Note: the PDK is modified. The flow below ran on ASAP7 with modified .lib files, in which the cells' delays, pin capacitances and power were randomly rescaled. The results are therefore not those of the original ASAP7. The other PDK files (.lef, .gds, wire RC) are unchanged.

`src/rtl/timer_array.sv`:
```
// timer_array: NUM_CH-channel countdown timer, one-shot/auto-reload, masked sticky W1C interrupts.
// Define TIMER_PRESCALE_EN to add the shared prescaler at global offset +0x4.

module timer_chan #(
    parameter int WIDTH = 32
) (
    input  logic             clk,
    input  logic             reset,
    input  logic             tick,
    input  logic             ctrl_we,
    input  logic             preset_we,
    input  logic             pend_clr,
    input  logic [31:0]      din,
    output logic [3:0]       ctrl,
    output logic [WIDTH-1:0] preset,
    output logic [WIDTH-1:0] count,
    output logic             pending
);
    typedef enum logic [1:0] {S_IDLE, S_LOAD, S_CNT, S_INT} state_t;

    state_t state;
    logic   en;
    logic   auto_rl;

    assign en      = ctrl[0];
    assign auto_rl = (ctrl[2:1] == 2'b01);

    always_ff @(posedge clk or negedge reset) begin
        if (!reset) begin
            state   <= S_IDLE;
            ctrl    <= '0;
            preset  <= '0;
            count   <= '0;
            pending <= 1'b0;
        end else begin
            if (pend_clr) pending <= 1'b0;
            // A hardware expiry below overrides a same-edge W1C clear.
            case (state)
                S_IDLE: if (en) state <= S_LOAD;
                S_LOAD: begin
                    count <= preset;
                    state <= S_CNT;
                end
                S_CNT: begin
                    if (!en) begin
                        state <= S_IDLE;
                    end else if (tick) begin
                        if (count > WIDTH'(1)) begin
                            count <= count - WIDTH'(1);
                        end else begin
                            count   <= '0;
                            state   <= S_INT;
                            pending <= 1'b1;
                        end
                    end
                end
                S_INT: begin
                    if (!auto_rl) begin
                        ctrl[0] <= 1'b0;
                        state   <= S_IDLE;
                    end else begin
                        state <= en ? S_LOAD : S_IDLE;
                    end
                end
                default: state <= S_IDLE;
            endcase
            if (preset_we) preset <= din[WIDTH-1:0];
            // Placed last so a CPU write beats the one-shot EN clear.
            if (ctrl_we) ctrl <= din[3:0];
        end
    end
endmodule

module timer_array #(
    parameter int NUM_CH = 2,
    parameter int WIDTH  = 32,
    parameter int ADDR_W = 8
) (
    input  logic              clk,
    input  logic              reset,
    input  logic [ADDR_W-1:0] Addr,
    input  logic              WE,
    input  logic [31:0]       Din,
    output logic [31:0]       Dout,
    output logic [NUM_CH-1:0] irq_vec,
    output logic              IRQ
);
    localparam int BLK_W = ADDR_W - 4;

    logic [BLK_W-1:0]               blk;
    logic [1:0]                     sub;
    logic                           glb_sel;
    logic                           tick;
    logic                           unused_addr;
    logic [NUM_CH-1:0][3:0]         ctrl;
    logic [NUM_CH-1:0][WIDTH-1:0]   preset;
    logic [NUM_CH-1:0][WIDTH-1:0]   count;
    logic [NUM_CH-1:0]              pending;
    logic [NUM_CH-1:0]              ctrl_we;
    logic [NUM_CH-1:0]              preset_we;
    logic [NUM_CH-1:0]              pend_clr;

    assign blk         = Addr[ADDR_W-1:4];
    assign sub         = Addr[3:2];
    assign unused_addr = ^Addr[1:0];
    assign glb_sel     = (blk == BLK_W'(NUM_CH));
    assign pend_clr    = (WE && glb_sel && sub == 2'd0) ? Din[NUM_CH-1:0] : '0;

`ifdef TIMER_PRESCALE_EN
    logic [15:0] prescale;
    logic [15:0] pcnt;
    logic        presc_we;

    assign presc_we = WE && glb_sel && (sub == 2'd1);
    assign tick     = (pcnt == prescale);

    always_ff @(posedge clk or negedge reset) begin
        if (!reset) begin
            prescale <= '0;
            pcnt     <= '0;
        end else if (presc_we) begin
            prescale <= Din[15:0];
            pcnt     <= '0;
        end else begin
            pcnt <= tick ? 16'd0 : pcnt + 16'd1;
        end
    end
`else
    assign tick = 1'b1;
`endif

    for (genvar c = 0; c < NUM_CH; c++) begin : g_ch
        assign ctrl_we[c]   = WE && (blk == BLK_W'(c)) && (sub == 2'd0);
        assign preset_we[c] = WE && (blk == BLK_W'(c)) && (sub == 2'd1);
        assign irq_vec[c]   = pending[c] & ctrl[c][3];

        timer_chan #(.WIDTH(WIDTH)) u_ch (
            .clk       (clk),
            .reset     (reset),
            .tick      (tick),
            .ctrl_we   (ctrl_we[c]),
            .preset_we (preset_we[c]),
            .pend_clr  (pend_clr[c]),
            .din       (Din),
            .ctrl      (ctrl[c]),
            .preset    (preset[c]),
            .count     (count[c]),
            .pending   (pending[c])
        );
    end

    assign IRQ = |irq_vec;

    always_comb begin
        Dout = '0;
        if (glb_sel) begin
            case (sub)
                2'd0:    Dout[NUM_CH-1:0] = pending;
`ifdef TIMER_PRESCALE_EN
                2'd1:    Dout[15:0] = prescale;
`endif
                default: Dout = '0;
            endcase
        end else begin
            for (int c = 0; c < NUM_CH; c++) begin
                if (int'(blk) == c) begin
                    case (sub)
                        2'd0:    Dout[3:0]       = ctrl[c];
                        2'd1:    Dout[WIDTH-1:0] = preset[c];
                        2'd2:    Dout[WIDTH-1:0] = count[c];
                        default: Dout = '0;
                    endcase
                end
            end
        end
    end
endmodule

```
`config.mk`:
```
export PLATFORM = asap7
export DESIGN_NAME = timer_array
export DESIGN_NICKNAME = d
export VERILOG_FILES = /design/src/rtl/timer_array.sv
export SDC_FILE = /design/constraint.sdc
export NUM_CORES = 1
export LEC_CHECK = 0
export ABC_CLOCK_PERIOD_IN_PS = 420
export BUFFER_PORTS_ARGS = -buffer_cell BUFx3_ASAP7_75t_R
export CAP_MARGIN = 40
export CORE_MARGIN = 1
export CORE_UTILIZATION = 40
export CORNER = TC
export DETAILED_ROUTE_END_ITERATION = 6
export GPL_TIMING_DRIVEN = 0
export PLACE_DENSITY_LB_ADDON = 0.05
export SYNTH_ARGS = -nofsm -noshare
export SYNTH_HDL_FRONTEND = slang
export SYNTH_SLANG_ARGS = --single-unit
export TC_NLDM_LIB_FILES = /design/modified/asap7sc7p5t_AO_RVT_TT_nldm_211120.lib /design/modified/asap7sc7p5t_INVBUF_RVT_TT_nldm_220122.lib /design/modified/asap7sc7p5t_OA_RVT_TT_nldm_211120.lib /design/modified/asap7sc7p5t_SIMPLE_RVT_TT_nldm_211120.lib /design/modified/asap7sc7p5t_SEQ_RVT_TT_nldm_220123.lib
```
`constraint.sdc`:
```
# times in ps, capacitances in fF
create_clock -name clk -period 420 [get_ports clk]
set_clock_uncertainty 20 [all_clocks]
set_input_delay 42 -clock clk [delete_from_list [all_inputs] [get_ports clk]]
set_output_delay 42 -clock clk [all_outputs]
set_load 5 [all_outputs]
```
`asap7_excerpts/config.mk`:
```
# Excerpt of asap7/config.mk
# A value set with ?= is a default, which the design's own settings replace.
export DONT_USE_CELLS          = *x1p*_ASAP7* *xp*_ASAP7*
export DONT_USE_CELLS          += SDF* ICG*
export IO_PLACER_H             ?= M4
export IO_PLACER_V             ?= M5
export PLACE_DENSITY ?= 0.60
export MIN_ROUTING_LAYER       ?= M2
export MIN_CLK_ROUTING_LAYER   ?= M4
export MAX_ROUTING_LAYER       ?= M7
```
`asap7_excerpts/tech.lef`:
```
# Excerpt of asap7/lef/asap7_tech_1x_201209.lef
LAYER M1
  TYPE ROUTING ;
  DIRECTION VERTICAL ;
  PITCH 0.036 ;
  WIDTH 0.018 ;
END M1
LAYER M2
  TYPE ROUTING ;
  DIRECTION HORIZONTAL ;
  WIDTH 0.018 ;
  PITCH 0.045 0.036 ;
END M2
LAYER M3
  TYPE ROUTING ;
  DIRECTION VERTICAL ;
  PITCH 0.036 ;
  WIDTH 0.018 ;
END M3
LAYER M4
  TYPE ROUTING ;
  DIRECTION HORIZONTAL ;
  PITCH 0.048 ;
  WIDTH 0.024 ;
END M4
LAYER M5
  TYPE ROUTING ;
  DIRECTION VERTICAL ;
  PITCH 0.048 ;
  WIDTH 0.024 ;
END M5
LAYER M6
  TYPE ROUTING ;
  DIRECTION HORIZONTAL ;
  PITCH 0.064 ;
  WIDTH 0.032 ;
END M6
LAYER M7
  TYPE ROUTING ;
  DIRECTION VERTICAL ;
  PITCH 0.064 ;
  WIDTH 0.032 ;
  TYPE ROUTING ;
  DIRECTION VERTICAL ;
END M7
# Excerpt of asap7/lef/asap7sc7p5t_28_R_1x_220121a.lef
SITE asap7sc7p5t
  CLASS CORE ;
  SIZE 0.054 BY 0.270 ;
END asap7sc7p5t
```
`asap7_excerpts/setRC.tcl`:
```
# Excerpt of asap7/setRC.tcl
# Resistance in kohm and capacitance in fF, per um of wire. Final timing uses extracted values instead.
set_layer_rc -layer M2 -resistance 4.62311E-02 -capacitance 1.84542E-01
set_layer_rc -layer M3 -resistance 3.63251E-02 -capacitance 1.53955E-01
set_layer_rc -layer M4 -resistance 2.03083E-02 -capacitance 1.89434E-01
set_layer_rc -layer M5 -resistance 1.93005E-02 -capacitance 1.71593E-01
set_layer_rc -layer M6 -resistance 1.18619E-02 -capacitance 1.76146E-01
set_layer_rc -layer M7 -resistance 1.25311E-02 -capacitance 1.47030E-01
set_wire_rc -signal -resistance 3.23151E-02 -capacitance 1.73323E-01
set_wire_rc -clock -resistance 5.13971E-02 -capacitance 1.44549E-01
```
`asap7_excerpts/modified/cells.lib`:
```
/* modified .lib (not the original values) */
/* An excerpt, not the whole library; the values are the modified ones that the flow read. It holds,
   for a selection of cell families, the type with the most instances after synthesis (run 1). It
   also covers part of the worst setup path after layout (run 1). Some of that path's arcs have
   their delay table, with only the index points near the path's slews and loads. Where several
   tables fit an arc's edges, the slowest sets its delay; tables that set no delay on this path are
   left out. Further tables are examples, with their first few index points only. All files have the
   units and conditions of the first. Other cells, attributes and tables are omitted. */
/* /design/modified/asap7sc7p5t_AO_RVT_TT_nldm_211120.lib (modified) */
library (asap7sc7p5t_AO_RVT_TT_nldm_211120) {
  delay_model : table_lookup;
  capacitive_load_unit (1,ff);
  leakage_power_unit : "1pW";
  time_unit : "1ps";
  voltage_unit : "1V";
  nom_voltage : 0.7;
  lu_table_template (delay_template_7x7_x1) {
    variable_1 : input_net_transition;
    variable_2 : total_output_net_capacitance;
  }
  power_lut_template (power_template_7x7_x1) {
    variable_1 : input_transition_time;
    variable_2 : total_output_net_capacitance;
  }
  cell (AO21x1_ASAP7_75t_R) {
    area : 0.08748;
    leakage_power () {
      value : 77.6531;
    }
    pin (Y) {
      direction : output;
      function : "(A1 * A2) + (B)";
      max_capacitance : 46.08;
      internal_power () {
        related_pin : "B";
        when : "(!A1 * !A2)";
        rise_power (power_template_7x7_x1) {
          index_1 ("5, 10, 20");
          index_2 ("0.72, 1.44");
          values ( \
            "0.068729, 0.0714857", \
            "0.0659002, 0.0685012", \
            "0.0631285, 0.0653206" \
          );
        }
      }
    }
    pin (A1) {
      direction : input;
      capacitance : 0.511543;
    }
    pin (A2) {
      direction : input;
      capacitance : 0.524418;
    }
    pin (B) {
      direction : input;
      capacitance : 0.525078;
    }
  }
  cell (AO22x1_ASAP7_75t_R) {
    area : 0.13122;
    pin (Y) {
      direction : output;
      function : "(A1 * A2) + (B1 * B2)";
      max_capacitance : 46.08;
      timing () {
        related_pin : "B1";
        timing_sense : positive_unate;
        timing_type : combinational;
        when : "(!A1 * A2 * B2)";
        cell_fall (delay_template_7x7_x1) {
          index_1 ("20, 40");
          index_2 ("1.44, 2.88");
          values ( \
            "28.8319, 33.7098", \
            "34.2651, 39.1858" \
          );
        }
      }
    }
    pin (A1) {
      direction : input;
      capacitance : 0.343423;
    }
    pin (A2) {
      direction : input;
      capacitance : 0.37589;
    }
    pin (B1) {
      direction : input;
      capacitance : 0.365177;
    }
    pin (B2) {
      direction : input;
      capacitance : 0.389567;
    }
  }
}
/* /design/modified/asap7sc7p5t_INVBUF_RVT_TT_nldm_220122.lib (modified) */
library (asap7sc7p5t_INVBUF_RVT_TT_nldm_211120) {
  lu_table_template (delay_template_7x7_x1) {
    variable_1 : input_net_transition;
    variable_2 : total_output_net_capacitance;
  }
  cell (BUFx2_ASAP7_75t_R) {
    area : 0.0729;
    leakage_power () {
      value : 95.4982;
    }
    pin (Y) {
      direction : output;
      function : "A";
      max_capacitance : 92.16;
      timing () {
        related_pin : "A";
        timing_sense : positive_unate;
        timing_type : combinational;
        cell_rise (delay_template_7x7_x1) {
          index_1 ("80, 160");
          index_2 ("5.76, 11.52");
          values ( \
            "49.5227, 62.4165", \
            "60.7138, 73.6383" \
          );
        }
      }
    }
    pin (A) {
      direction : input;
      capacitance : 0.55565;
    }
  }
  cell (INVx1_ASAP7_75t_R) {
    area : 0.04374;
    leakage_power () {
      value : 39.9039;
    }
    pin (Y) {
      direction : output;
      function : "!A";
      max_capacitance : 46.08;
      timing () {
        related_pin : "A";
        timing_sense : negative_unate;
        timing_type : combinational;
        cell_rise (delay_template_7x7_x1) {
          index_1 ("5, 10, 20");
          index_2 ("0.72, 1.44");
          values ( \
            "5.38758, 7.67618", \
            "6.7855, 9.0604", \
            "9.0427, 11.9095" \
          );
        }
      }
    }
    pin (A) {
      direction : input;
      capacitance : 0.657124;
    }
  }
}
/* /design/modified/asap7sc7p5t_OA_RVT_TT_nldm_211120.lib (modified) */
library (asap7sc7p5t_OA_RVT_TT_nldm_211120) {
  lu_table_template (delay_template_7x7_x1) {
    variable_1 : input_net_transition;
    variable_2 : total_output_net_capacitance;
  }
  power_lut_template (power_template_7x7_x1) {
    variable_1 : input_transition_time;
    variable_2 : total_output_net_capacitance;
  }
  cell (OAI22x1_ASAP7_75t_R) {
    area : 0.1458;
    leakage_power () {
      value : 112.604;
    }
    pin (Y) {
      direction : output;
      function : "(!A1 * !A2) + (!B1 * !B2)";
      max_capacitance : 46.08;
      timing () {
        related_pin : "B1";
        timing_sense : negative_unate;
        timing_type : combinational;
        when : "(A1 * !A2 * !B2)";
        cell_fall (delay_template_7x7_x1) {
          index_1 ("40, 80");
          index_2 ("0.72, 1.44");
          values ( \
            "15.0235, 17.4952", \
            "19.2891, 22.4865" \
          );
        }
      }
      internal_power () {
        related_pin : "B2";
        when : "(!A1 * A2 * !B1)";
        rise_power (power_template_7x7_x1) {
          index_1 ("5, 10, 20");
          index_2 ("0.72, 1.44");
          values ( \
            "0.283331, 0.28395", \
            "0.278846, 0.278954", \
            "0.275068, 0.276561" \
          );
        }
      }
    }
    pin (A1) {
      direction : input;
      capacitance : 0.866919;
    }
    pin (A2) {
      direction : input;
      capacitance : 0.978642;
    }
    pin (B1) {
      direction : input;
      capacitance : 0.792786;
    }
    pin (B2) {
      direction : input;
      capacitance : 0.90865;
    }
  }
}
/* /design/modified/asap7sc7p5t_SIMPLE_RVT_TT_nldm_211120.lib (modified) */
library (asap7sc7p5t_SIMPLE_RVT_TT_nldm_211120) {
  lu_table_template (delay_template_7x7_x1) {
    variable_1 : input_net_transition;
    variable_2 : total_output_net_capacitance;
  }
  cell (AND4x1_ASAP7_75t_R) {
    area : 0.10206;
    leakage_power () {
      value : 47.9065;
    }
    pin (Y) {
      direction : output;
      function : "(A * B * C * D)";
      max_capacitance : 46.08;
      timing () {
        related_pin : "A";
        timing_sense : positive_unate;
        timing_type : combinational;
        cell_rise (delay_template_7x7_x1) {
          index_1 ("5, 10, 20");
          index_2 ("0.72, 1.44");
          values ( \
            "24.0387, 27.804", \
            "25.069, 28.8665", \
            "27.4542, 31.2155" \
          );
        }
      }
    }
    pin (A) {
      direction : input;
      capacitance : 0.558943;
    }
    pin (B) {
      direction : input;
      capacitance : 0.51937;
    }
    pin (C) {
      direction : input;
      capacitance : 0.516346;
    }
    pin (D) {
      direction : input;
      capacitance : 0.533712;
    }
  }
  cell (NAND2x1_ASAP7_75t_R) {
    area : 0.08748;
    leakage_power () {
      value : 57.4784;
    }
    pin (Y) {
      direction : output;
      function : "(!A) + (!B)";
      max_capacitance : 46.08;
      timing () {
        related_pin : "A";
        timing_sense : negative_unate;
        timing_type : combinational;
        cell_rise (delay_template_7x7_x1) {
          index_1 ("20, 40, 80");
          index_2 ("5.76, 11.52, 23.04");
          values ( \
            "39.3028, 64.1833, 113.637", \
            "47.6565, 72.2633, 122.02", \
            "63.5981, 88.9733, 138.103" \
          );
        }
      }
    }
    pin (A) {
      direction : input;
      capacitance : 1.12881;
    }
    pin (B) {
      direction : input;
      capacitance : 1.12898;
    }
  }
  cell (NOR2x1_ASAP7_75t_R) {
    area : 0.08748;
    leakage_power () {
      value : 59.0852;
    }
    pin (Y) {
      direction : output;
      function : "(!A * !B)";
      max_capacitance : 46.08;
      timing () {
        related_pin : "A";
        timing_sense : negative_unate;
        timing_type : combinational;
        cell_rise (delay_template_7x7_x1) {
          index_1 ("5, 10");
          index_2 ("0.72, 1.44");
          values ( \
            "7.21701, 9.39869", \
            "8.38622, 10.5851" \
          );
        }
      }
    }
    pin (A) {
      direction : input;
      capacitance : 0.86117;
    }
    pin (B) {
      direction : input;
      capacitance : 0.874775;
    }
  }
  cell (OR3x1_ASAP7_75t_R) {
    area : 0.08748;
    leakage_power () {
      value : 63.2234;
    }
    pin (Y) {
      direction : output;
      function : "(A) + (B) + (C)";
      max_capacitance : 46.08;
      timing () {
        related_pin : "A";
        timing_sense : positive_unate;
        timing_type : combinational;
        cell_rise (delay_template_7x7_x1) {
          index_1 ("5, 10, 20");
          index_2 ("0.72, 1.44, 2.88");
          values ( \
            "8.64806, 10.6372, 14.4175", \
            "9.73726, 11.7227, 15.5089", \
            "11.606, 13.5962, 17.3866" \
          );
        }
      }
    }
    pin (A) {
      direction : input;
      capacitance : 0.680235;
    }
    pin (B) {
      direction : input;
      capacitance : 0.636021;
    }
    pin (C) {
      direction : input;
      capacitance : 0.63635;
    }
  }
  cell (TIEHIx1_ASAP7_75t_R) {
    area : 0.04374;
    leakage_power () {
      value : 0.508563;
    }
    pin (H) {
      direction : output;
      function : "1";
    }
  }
  cell (XNOR2x2_ASAP7_75t_R) {
    area : 0.16038;
    leakage_power () {
      value : 120.634;
    }
    pin (Y) {
      direction : output;
      function : "(A * B) + (!A * !B)";
      max_capacitance : 92.16;
      timing () {
        related_pin : "A";
        timing_sense : positive_unate;
        timing_type : combinational;
        when : "B";
        cell_rise (delay_template_7x7_x1) {
          index_1 ("5, 10, 20");
          index_2 ("1.44, 2.88, 5.76");
          values ( \
            "16.5346, 19.3251, 24.1172", \
            "17.4064, 20.1965, 24.9896", \
            "19.1039, 21.8848, 26.66" \
          );
        }
      }
    }
    pin (A) {
      direction : input;
      capacitance : 1.08937;
    }
    pin (B) {
      direction : input;
      capacitance : 1.05319;
    }
  }
}
/* /design/modified/asap7sc7p5t_SEQ_RVT_TT_nldm_220123.lib (modified) */
library (asap7sc7p5t_SEQ_RVT_TT_nldm_220123) {
  lu_table_template (delay_template_7x7) {
    variable_1 : input_net_transition;
    variable_2 : total_output_net_capacitance;
  }
  power_lut_template (passive_power_template_7x1) {
    variable_1 : input_transition_time;
  }
  cell (DFFASRHQNx1_ASAP7_75t_R) {
    area : 0.37908;
    leakage_power () {
      value : 207.76;
    }
    pin (QN) {
      direction : output;
      function : "IQN";
      max_capacitance : 46.08;
      timing () {
        related_pin : "CLK";
        timing_sense : non_unate;
        timing_type : rising_edge;
        cell_rise (delay_template_7x7) {
          index_1 ("5, 10, 20");
          index_2 ("0.72, 1.44, 2.88");
          values ( \
            "56.4146, 62.1199, 71.5018", \
            "58.3118, 64.0152, 73.4034", \
            "62.0027, 67.7251, 77.1033" \
          );
        }
      }
    }
    pin (CLK) {
      direction : input;
      capacitance : 0.388835;
      internal_power () {
        when : "(!D * !RESETN * !SETN * !QN)";
        rise_power (passive_power_template_7x1) {
          index_1 ("5, 10");
          values ( \
            "0.18424, 0.182235" \
          );
        }
      }
    }
    pin (D) {
      direction : input;
      capacitance : 0.47181;
    }
    pin (RESETN) {
      direction : input;
      capacitance : 0.621424;
    }
    pin (SETN) {
      direction : input;
      capacitance : 0.906738;
    }
    ff (IQN,IQNN) {
      clear : "!SETN";
      clocked_on : "CLK";
      next_state : "!D";
      preset : "!RESETN";
    }
  }
}
```
(results with the modified .lib)
# The excerpt's cells in the synthesized netlist (run 1)

Cells by type:

| cell             | number | area of all instances (sq um) |
|---|---|---|
| DFFASRHQNx1      | 142    | 53.829 |
| AO21x1           | 135    | 11.810 |
| BUFx2            | 106    | 7.727 |
| NAND2x1          | 102    | 8.923 |
| NOR2x1           | 85     | 7.436 |
| OAI22x1          | 72     | 10.498 |
| AND4x1           | 46     | 4.695 |
| AO22x1           | 34     | 4.461 |
| INVx1            | 33     | 1.443 |
| OR3x1            | 11     | 0.962 |
| XNOR2x2          | 4      | 0.642 |
| TIEHIx1          | 1      | 0.044 |
| other types (21) | 271    | 30.443 |
| all cells        | 1042   | 142.913 |

# Cell delays on the worst setup path of the routed design (run 1)

Loads are pin plus wire capacitance. Wire resistance can move a delay away from a plain table lookup.

Path type: input-to-output
Input arrival: 42.0 ps

Arcs:

| cell    | pins  | edges      | input wire delay (ps) | input slew (ps) | fanout | output load (fF) | arc delay (ps) |
|---|---|---|---|---|---|---|---|
| BUFx3   | A->Y  | fall->fall | 0.1                   | 0.2             | 2      | 1.50             | 16.7 |
| BUFx2   | A->Y  | fall->fall | 0.1                   | 9.1             | 10     | 10.11            | 39.0 |
| NAND2x1 | A->Y  | fall->rise | 0.7                   | 44.9            | 10     | 11.08            | 71.5 |
| BUFx2   | A->Y  | rise->rise | 2.2                   | 120.3           | 10     | 11.47            | 65.4 |
| OAI22x1 | B1->Y | rise->fall | 1.4                   | 66.4            | 1      | 1.28             | 20.1 |
| AO22x1  | B1->Y | fall->fall | 0.2                   | 25.3            | 1      | 1.96             | 31.8 |
| BUFx3   | A->Y  | fall->fall | 0.5                   | 17.7            | 1      | 5.57             | 29.5 |

Data arrival time: 322.0 ps
Required time: 358.0 ps
Setup slack: 36.0 ps

(results with the modified .lib)
==> metrics.txt, run 1 <==
Final nets=about 1500; Max Clk Rate=between 2 and 3 GHz; critical path class=in2out; WL per Instance=about 2.9 um; worst min-delay path class=in2reg; share of the synthesized area in the top cell type=37.7%; Final Cell Area=about 180 sq um; max cap viols=0; status=finished clean; cell with the most instances after synthesis=DFFASRHQNx1; Netlist Area Pre-Place=143 sq um; asr flop ratio synth=100%; Area contributors post-synth=DFFASRHQNx1 (38%), AO21x1 (8.3%), OAI22x1 (7.3%), NAND2x1 (6.2%), BUFx2 (5.4%); DRT iter0 DRCs=around 330; worst hold slack=4.81 ps; clock transition at the registers of the reported paths=17 ps; Post-CTS Resized=0; chip width=about 21 um; filler instances=between 1500 and 2000; final setup fails=0; global-route wire length before repair=roughly 6600 um; GRT Util Overall=approximately an eighth; dpl hpwl=~3300 um; die height=roughly 21 um; via count=roughly 13000; die area=between 400 and 500 sq um; CTS max path bufs=2; Tmin final=slightly below 400 ps; # rows=69; Skew-Pair Late Insertion Delay=100 ps; Setup Total Neg Slack=0 ps; largest net degree at the start of global routing=between 50 and 60; Max VDD drop=3.78 mV; post-synth cell types=33; core area=approximately 350 sq um; Synth Warn #=1; CTS Buf Count=17; Placement Cell Area=approximately 160 sq um; RSZ-0062 raised after global routing=false; H-tree depth=4; n_diodes=0; Avg Inst Size Synth=roughly 0.14 sq um; placed cell count=between 1000 and 1500; crit-path max FO=10; post-CTS setup buffer count=0; number of global-route vias before repair=approximately 11000; Slew Limit Fails=0; CTS tree=done; PwrDens=about 9700 nW/um^2; hold violation count in the final report=0; CP Launch Type=input port; initial core utilization=between 40% and 50%; Final Cycle Share=91.4%; clock root cell=BUFx4; Post-Synthesis Cells=about 1000; area grow syn2layout=24.6%; relative slew slack=~56%; share of cells above drive strength 1=between 30% and 40%; DR vias/cell=around 7.9; number of routed nets with antenna violations=0; Synth top cells by count=DFFASRHQNx1 (142), AO21x1 (135), BUFx2 (106); drt drc=0; final wirelength=about 4600 um; gp weighted congestion=around 0.6; IO Pins=between 70 and 80; Crit path required time=358 ps; Clock Sinks=142; Setup crit end kind=output port; global route overflow=0; Seq cells post-synth=about 140; IO buf count=74; worst-margin pin slew=between 100 and 150 ps; post-synth top area cell=DFFASRHQNx1; Seq/Total Area, Yosys=between 30% and 40%; leak pwr=roughly 93 nW; Worst EP arrival=between 300 and 400 ps; First-pass DRT Iterations=6; Finished Layout Cells=1597; ys flop type=DFFASRHQNx1
[layout by cell type (no fill, tap or decap), types with 46 or more instances in the layout]
cell / count
AND4x1: 46
AO21x1: 135
AO32x1: 46
BUFx2: 276
BUFx3: 91
DFFASRHQNx1: 142
NAND2x1: 102
NOR2x1: 85
OAI22x1: 72
TIEHIx1: 142
[critical path, stage by stage]
cell,delay (ps)
BUFx3,17
BUFx2,39
NAND2x1,72
BUFx2,65
OAI22x1,20
AO22x1,32
BUFx3,29
[what timing repair did]
| item | in CTS | in global routing |
|---|---|---|
| endpoints found under the hold margin | 184 | 1 |
| endpoints found under the setup margin | 0 | 0 |
| hold buffers | 167 | 1 |
[final cells by class]
type / instances / area, sq um / area share [%]
clock inverter: 6 / 0.365 / 0.205
buffer: 131 / 10.3 / 5.78
inverter: 33 / 1.44 / 0.811
multi-input combinational: 735 / 77.3 / 43.4
tap: 138 / 4.02 / 2.26
sequential: 142 / 53.8 / 30.2
tie: 142 / 6.21 / 3.49
clock buffer: 25 / 4.77 / 2.68
timing repair buffer: 245 / 19.8 / 11.1
[state kept, by name, indices dropped and copies added (netlist names)]
signal             count
g_ch.u_ch.state        4
g_ch.u_ch.ctrl         8
g_ch.u_ch.count       64
g_ch.u_ch.pending      2
g_ch.u_ch.preset      64
[report_power, final]
group          internal [mW]  leakage (nW)  switching (mW)
Clock                  0.258          5.19           0.153
Sequential             0.398          19.6           0.207
Combinational          0.358          68.1           0.349
Total                   1.01          92.9           0.709
[layer usage]
metal / GRT usage (%) / routed length [um] / up-vias
M1: - / - / 4459
M2: 30.9 / 1810 / 7217
M3: 24.9 / 2180 / 795
M4: 3.44 / 475 / 67
M5: 2.30 / 84 / 2
M6: 0 / 0 / 0
M7: 0 / 0 / -
[cells by family (layout without fill, tap and decap cells)]
family,after synthesis,count (layout),synth area share (%)
compound gates,395,395,31.5
other cells,1,142,0.0306
flops,142,142,37.7
buf+inv,164,440,8.21
xor+xnor,5,5,0.561
simple gates,335,335,22.0
[metrics by stage]
step | power (mW) | setup slack (ps) | utilization, %
floorplan | 1.11 | 104 | -
global placement | 1.26 | 40.9 | 45.5
detailed placement | 1.27 | 41.6 | 45.8
CTS | 1.72 | 40.4 | 50.7
global route | 1.78 | 29.4 | 50.7
finish | 1.72 | 36.0 | 50.7
[worst paths after layout]
kind                                    startpoint                      end  slack [ps]  cells past startpoint
hold / removal                              Din[9]   g_ch[0].u_ch.preset[9]           5                      5
max in group asynchronous                    reset  g_ch[1].u_ch.preset[13]         218                      7
hold reg to reg            g_ch[1].u_ch.preset[31]   g_ch[1].u_ch.count[31]          45                      1
setup / recovery                           Addr[3]                 Dout[12]          36                      7
min in group asynchronous                    reset    g_ch[0].u_ch.count[5]          14                      5
setup reg to reg             g_ch[1].u_ch.state[0]   g_ch[1].u_ch.count[18]          55                      7
Power figures use the tool's default switching activity.
==> run 2: changes to the inputs <==
==> constraint.sdc (replaced) <==
# times in ps, capacitances in fF
create_clock -name clk -period 420 [get_ports clk]
set_clock_uncertainty 20 [all_clocks]
set_input_delay 21 -clock clk [delete_from_list [all_inputs] [get_ports clk]]
set_output_delay 21 -clock clk [all_outputs]
set_load 5 [all_outputs]
(results with the modified .lib)
==> run 2 against run 1 <==
Non-clock buffer count up 63. Via count is 2.3% higher. Power rose by 0.87%. Worst hold slack better by 3.8 ps. Maximum frequency is 4.9% higher. Worst setup slack better by 18 ps. Die area stayed put. Combinational power increased by 2%. Clock-buffer cell count did not move.
==> metrics.txt, run 2 (synthesis results as in run 1) <==
leak pwr=96.3 nW (+3.7%); Setup Total Neg Slack=0 ps (unchanged); Power, Total=1.74 mW (+0.87%); Crit path required time=477 ps (+119 ps); Largest regs=g_ch.u_ch.count: 64 flops, g_ch.u_ch.preset: 64 flops, g_ch.u_ch.ctrl: 8 flops; crit-path most repeated cell=BUFx2; final wirelength=4600 um (+0.99%); switching share of power=41.0% (-0.14 points); global routing's busiest layer=M2; die height=20.9 um (unchanged); relative slew slack=56.1% (+0.11 points); Reg power frac=34.8% (-0.3 points); hold violation count in the final report=0 (unchanged); worst min-delay path class=in2reg; global-route wire length before repair=6770 um (+2.4%); Skew-Pair Late Insertion Delay=99 ps (about the same); combinational fraction of design power=41.6% (+0.6 points); largest net degree at the start of global routing=56 (unchanged); Int Power=1.03 mW (+1.1%); CTS Buf Count=17 (unchanged); PwrDens=9520 nW/um^2 (-1.7%); number of routed nets with antenna violations=0 (unchanged); IO Pins=78 (unchanged); status=finished clean; n_diodes=0 (unchanged); H-tree depth=4 (unchanged); Setup crit end kind=flip-flop; Worst path max stage delay=86 ps (+14 ps); initial core utilization=40.7% (unchanged); First-pass DRT Iterations=4 (-2); crit-path max FO=10 (unchanged); share of cells above drive strength 1=38.1% (+2.7 points); CP Launch Type=flip-flop; chip width=20.9 um (unchanged); core area=351 sq um (unchanged); Tmin final=366 ps (-18.0 ps); Psw=0.713 mW (+0.53%); critical-path cell list=INVx1 > AND2x2 > BUFx2 > BUFx3 > NAND2x1 > AO32x1 > BUFx2; slowest CP cell=DFFASRHQNx1; clock power share=23.7% (-0.2 points); GR Layer Usage M4=3.52% (+0.081 points); CTS tree=done; Slew Limit Fails=0 (unchanged); Max VDD drop=3.78 mV (about the same); Max Clk Rate=2.73 GHz (+4.9%); critical path class=reg2reg; global route overflow=0 (unchanged); grt M2 use=31.2% (+0.32 points); post-CTS setup buffer count=0 (unchanged); Worst EP arrival=423 ps (+101 ps); worst-margin pin slew=141 ps (-0.339 ps); # rows=69 (unchanged); drt drc=0 (unchanged); dpl hpwl=3340 um (unchanged); DR vias/cell=7.73 (-1.5%); M3 Resource Use GR=25.2% (+0.33 points); most common cell after layout, fill and taps aside=BUFx2; die area=437 sq um (unchanged); via count=12800 (+2.3%); RSZ-0062 raised after global routing=false; DRT iter0 DRCs=286 (-13%); most frequent cells in the layout=BUFx2 (339), DFFASRHQNx1 (142), TIEHIx1 (142); GRT Util Overall=12.8% (+0.21 points); CTS max path bufs=2 (unchanged); filler instances=1944 (+0.47%); final setup fails=0 (unchanged); clock root cell=BUFx4; Clock Sinks=142 (unchanged); Final Cycle Share=87.2% (-4.3 points); WL per Instance=2.77 um (-2.8%); number of global-route vias before repair=11400 (+4.4%); IO buf count=74 (unchanged); gp weighted congestion=0.615 (unchanged); area grow syn2layout=27.8%; Final nets=1553 (+4.2%); Post-CTS Resized=0 (unchanged); clock transition at the registers of the reported paths=17 ps (about the same); max cap viols=0 (unchanged)
## run 2: changes by cell type in the layout (fill, tap and decap cells not counted), sizes merged
| cell | previous run | this run |
|---|---|---|
| BUF | 401 | 464 |
## run 2: per-layer routing
metal | vias to the layer above | routed length (um)
M6 | 0 | 0
M2 | 7346 | 1820
M5 | 0 | 94
M3 | 840 | 2200
M7 | - | 0
M1 | 4585 | -
M4 | 63 | 489
## run 2: area by class of cell
class / instances / area (sq um) / share of cell area [%]
Tie cell: 142 / 6.21 / 3.40
Buffer: 131 / 10.3 / 5.64
Clock buffer: 25 / 4.77 / 2.61
Tap cell: 138 / 4.02 / 2.20
Timing Repair Buffer: 308 / 24.4 / 13.4
Multi-Input combinational cell: 735 / 77.3 / 42.3
Inverter: 33 / 1.44 / 0.790
Clock inverter: 6 / 0.365 / 0.200
Sequential cell: 142 / 53.8 / 29.5
## run 2: what timing repair did
action / in CTS / in global routing
hold buffers: 231 / 0
endpoints found under the setup margin: 0 / 0
endpoints found under the hold margin: 214 / 0
## run 2: power groups by stage
stage	Combinational, mW	Sequential, mW	Clock (mW)
global placement	0.649	0.611	0
detailed placement	0.656	0.611	0
CTS	0.716	0.605	0.414
finish	0.723	0.605	0.411
floorplan	0.548	0.563	0
global route	0.757	0.616	0.426
## run 2: worst max-delay path, delay by kind of cell, from the launching register on
family	cells	cell delay, ps
and+or+nand+nor	2	61
DFF	1	86
buffers and inverters	4	145
AOI/OAI and AO/OA	1	24
## run 2: final timing paths
check,to,depth (start not counted),startpoint,slack (ps)
setup reg to reg,g_ch[1].u_ch.count[15],7,g_ch[1].u_ch.state[0],54
hold / removal,g_ch[1].u_ch.preset[2],6,Din[2],9
min in group asynchronous,g_ch[0].u_ch.count[5],6,reset,12
max in group asynchronous,g_ch[1].u_ch.preset[13],8,reset,219
hold reg to reg,g_ch[1].u_ch.count[31],1,g_ch[1].u_ch.preset[31],45
setup / recovery,g_ch[1].u_ch.count[15],7,g_ch[1].u_ch.state[0],54
## run 2: stage by stage
stage               utilization [%]  hold WS, ps  instance area, sq um  setup slack [ps]  instances
finish                         52.0         8.59                   183              53.9       1660
global route                   52.0         3.18                   183              47.8       1660
CTS                            52.0         1.52                   183              60.2       1660
detailed placement             45.8         16.0                   161              62.0       1398
global placement               45.5         24.3                   160              63.6       1395
floorplan                         -        -22.3                   149               104       1183
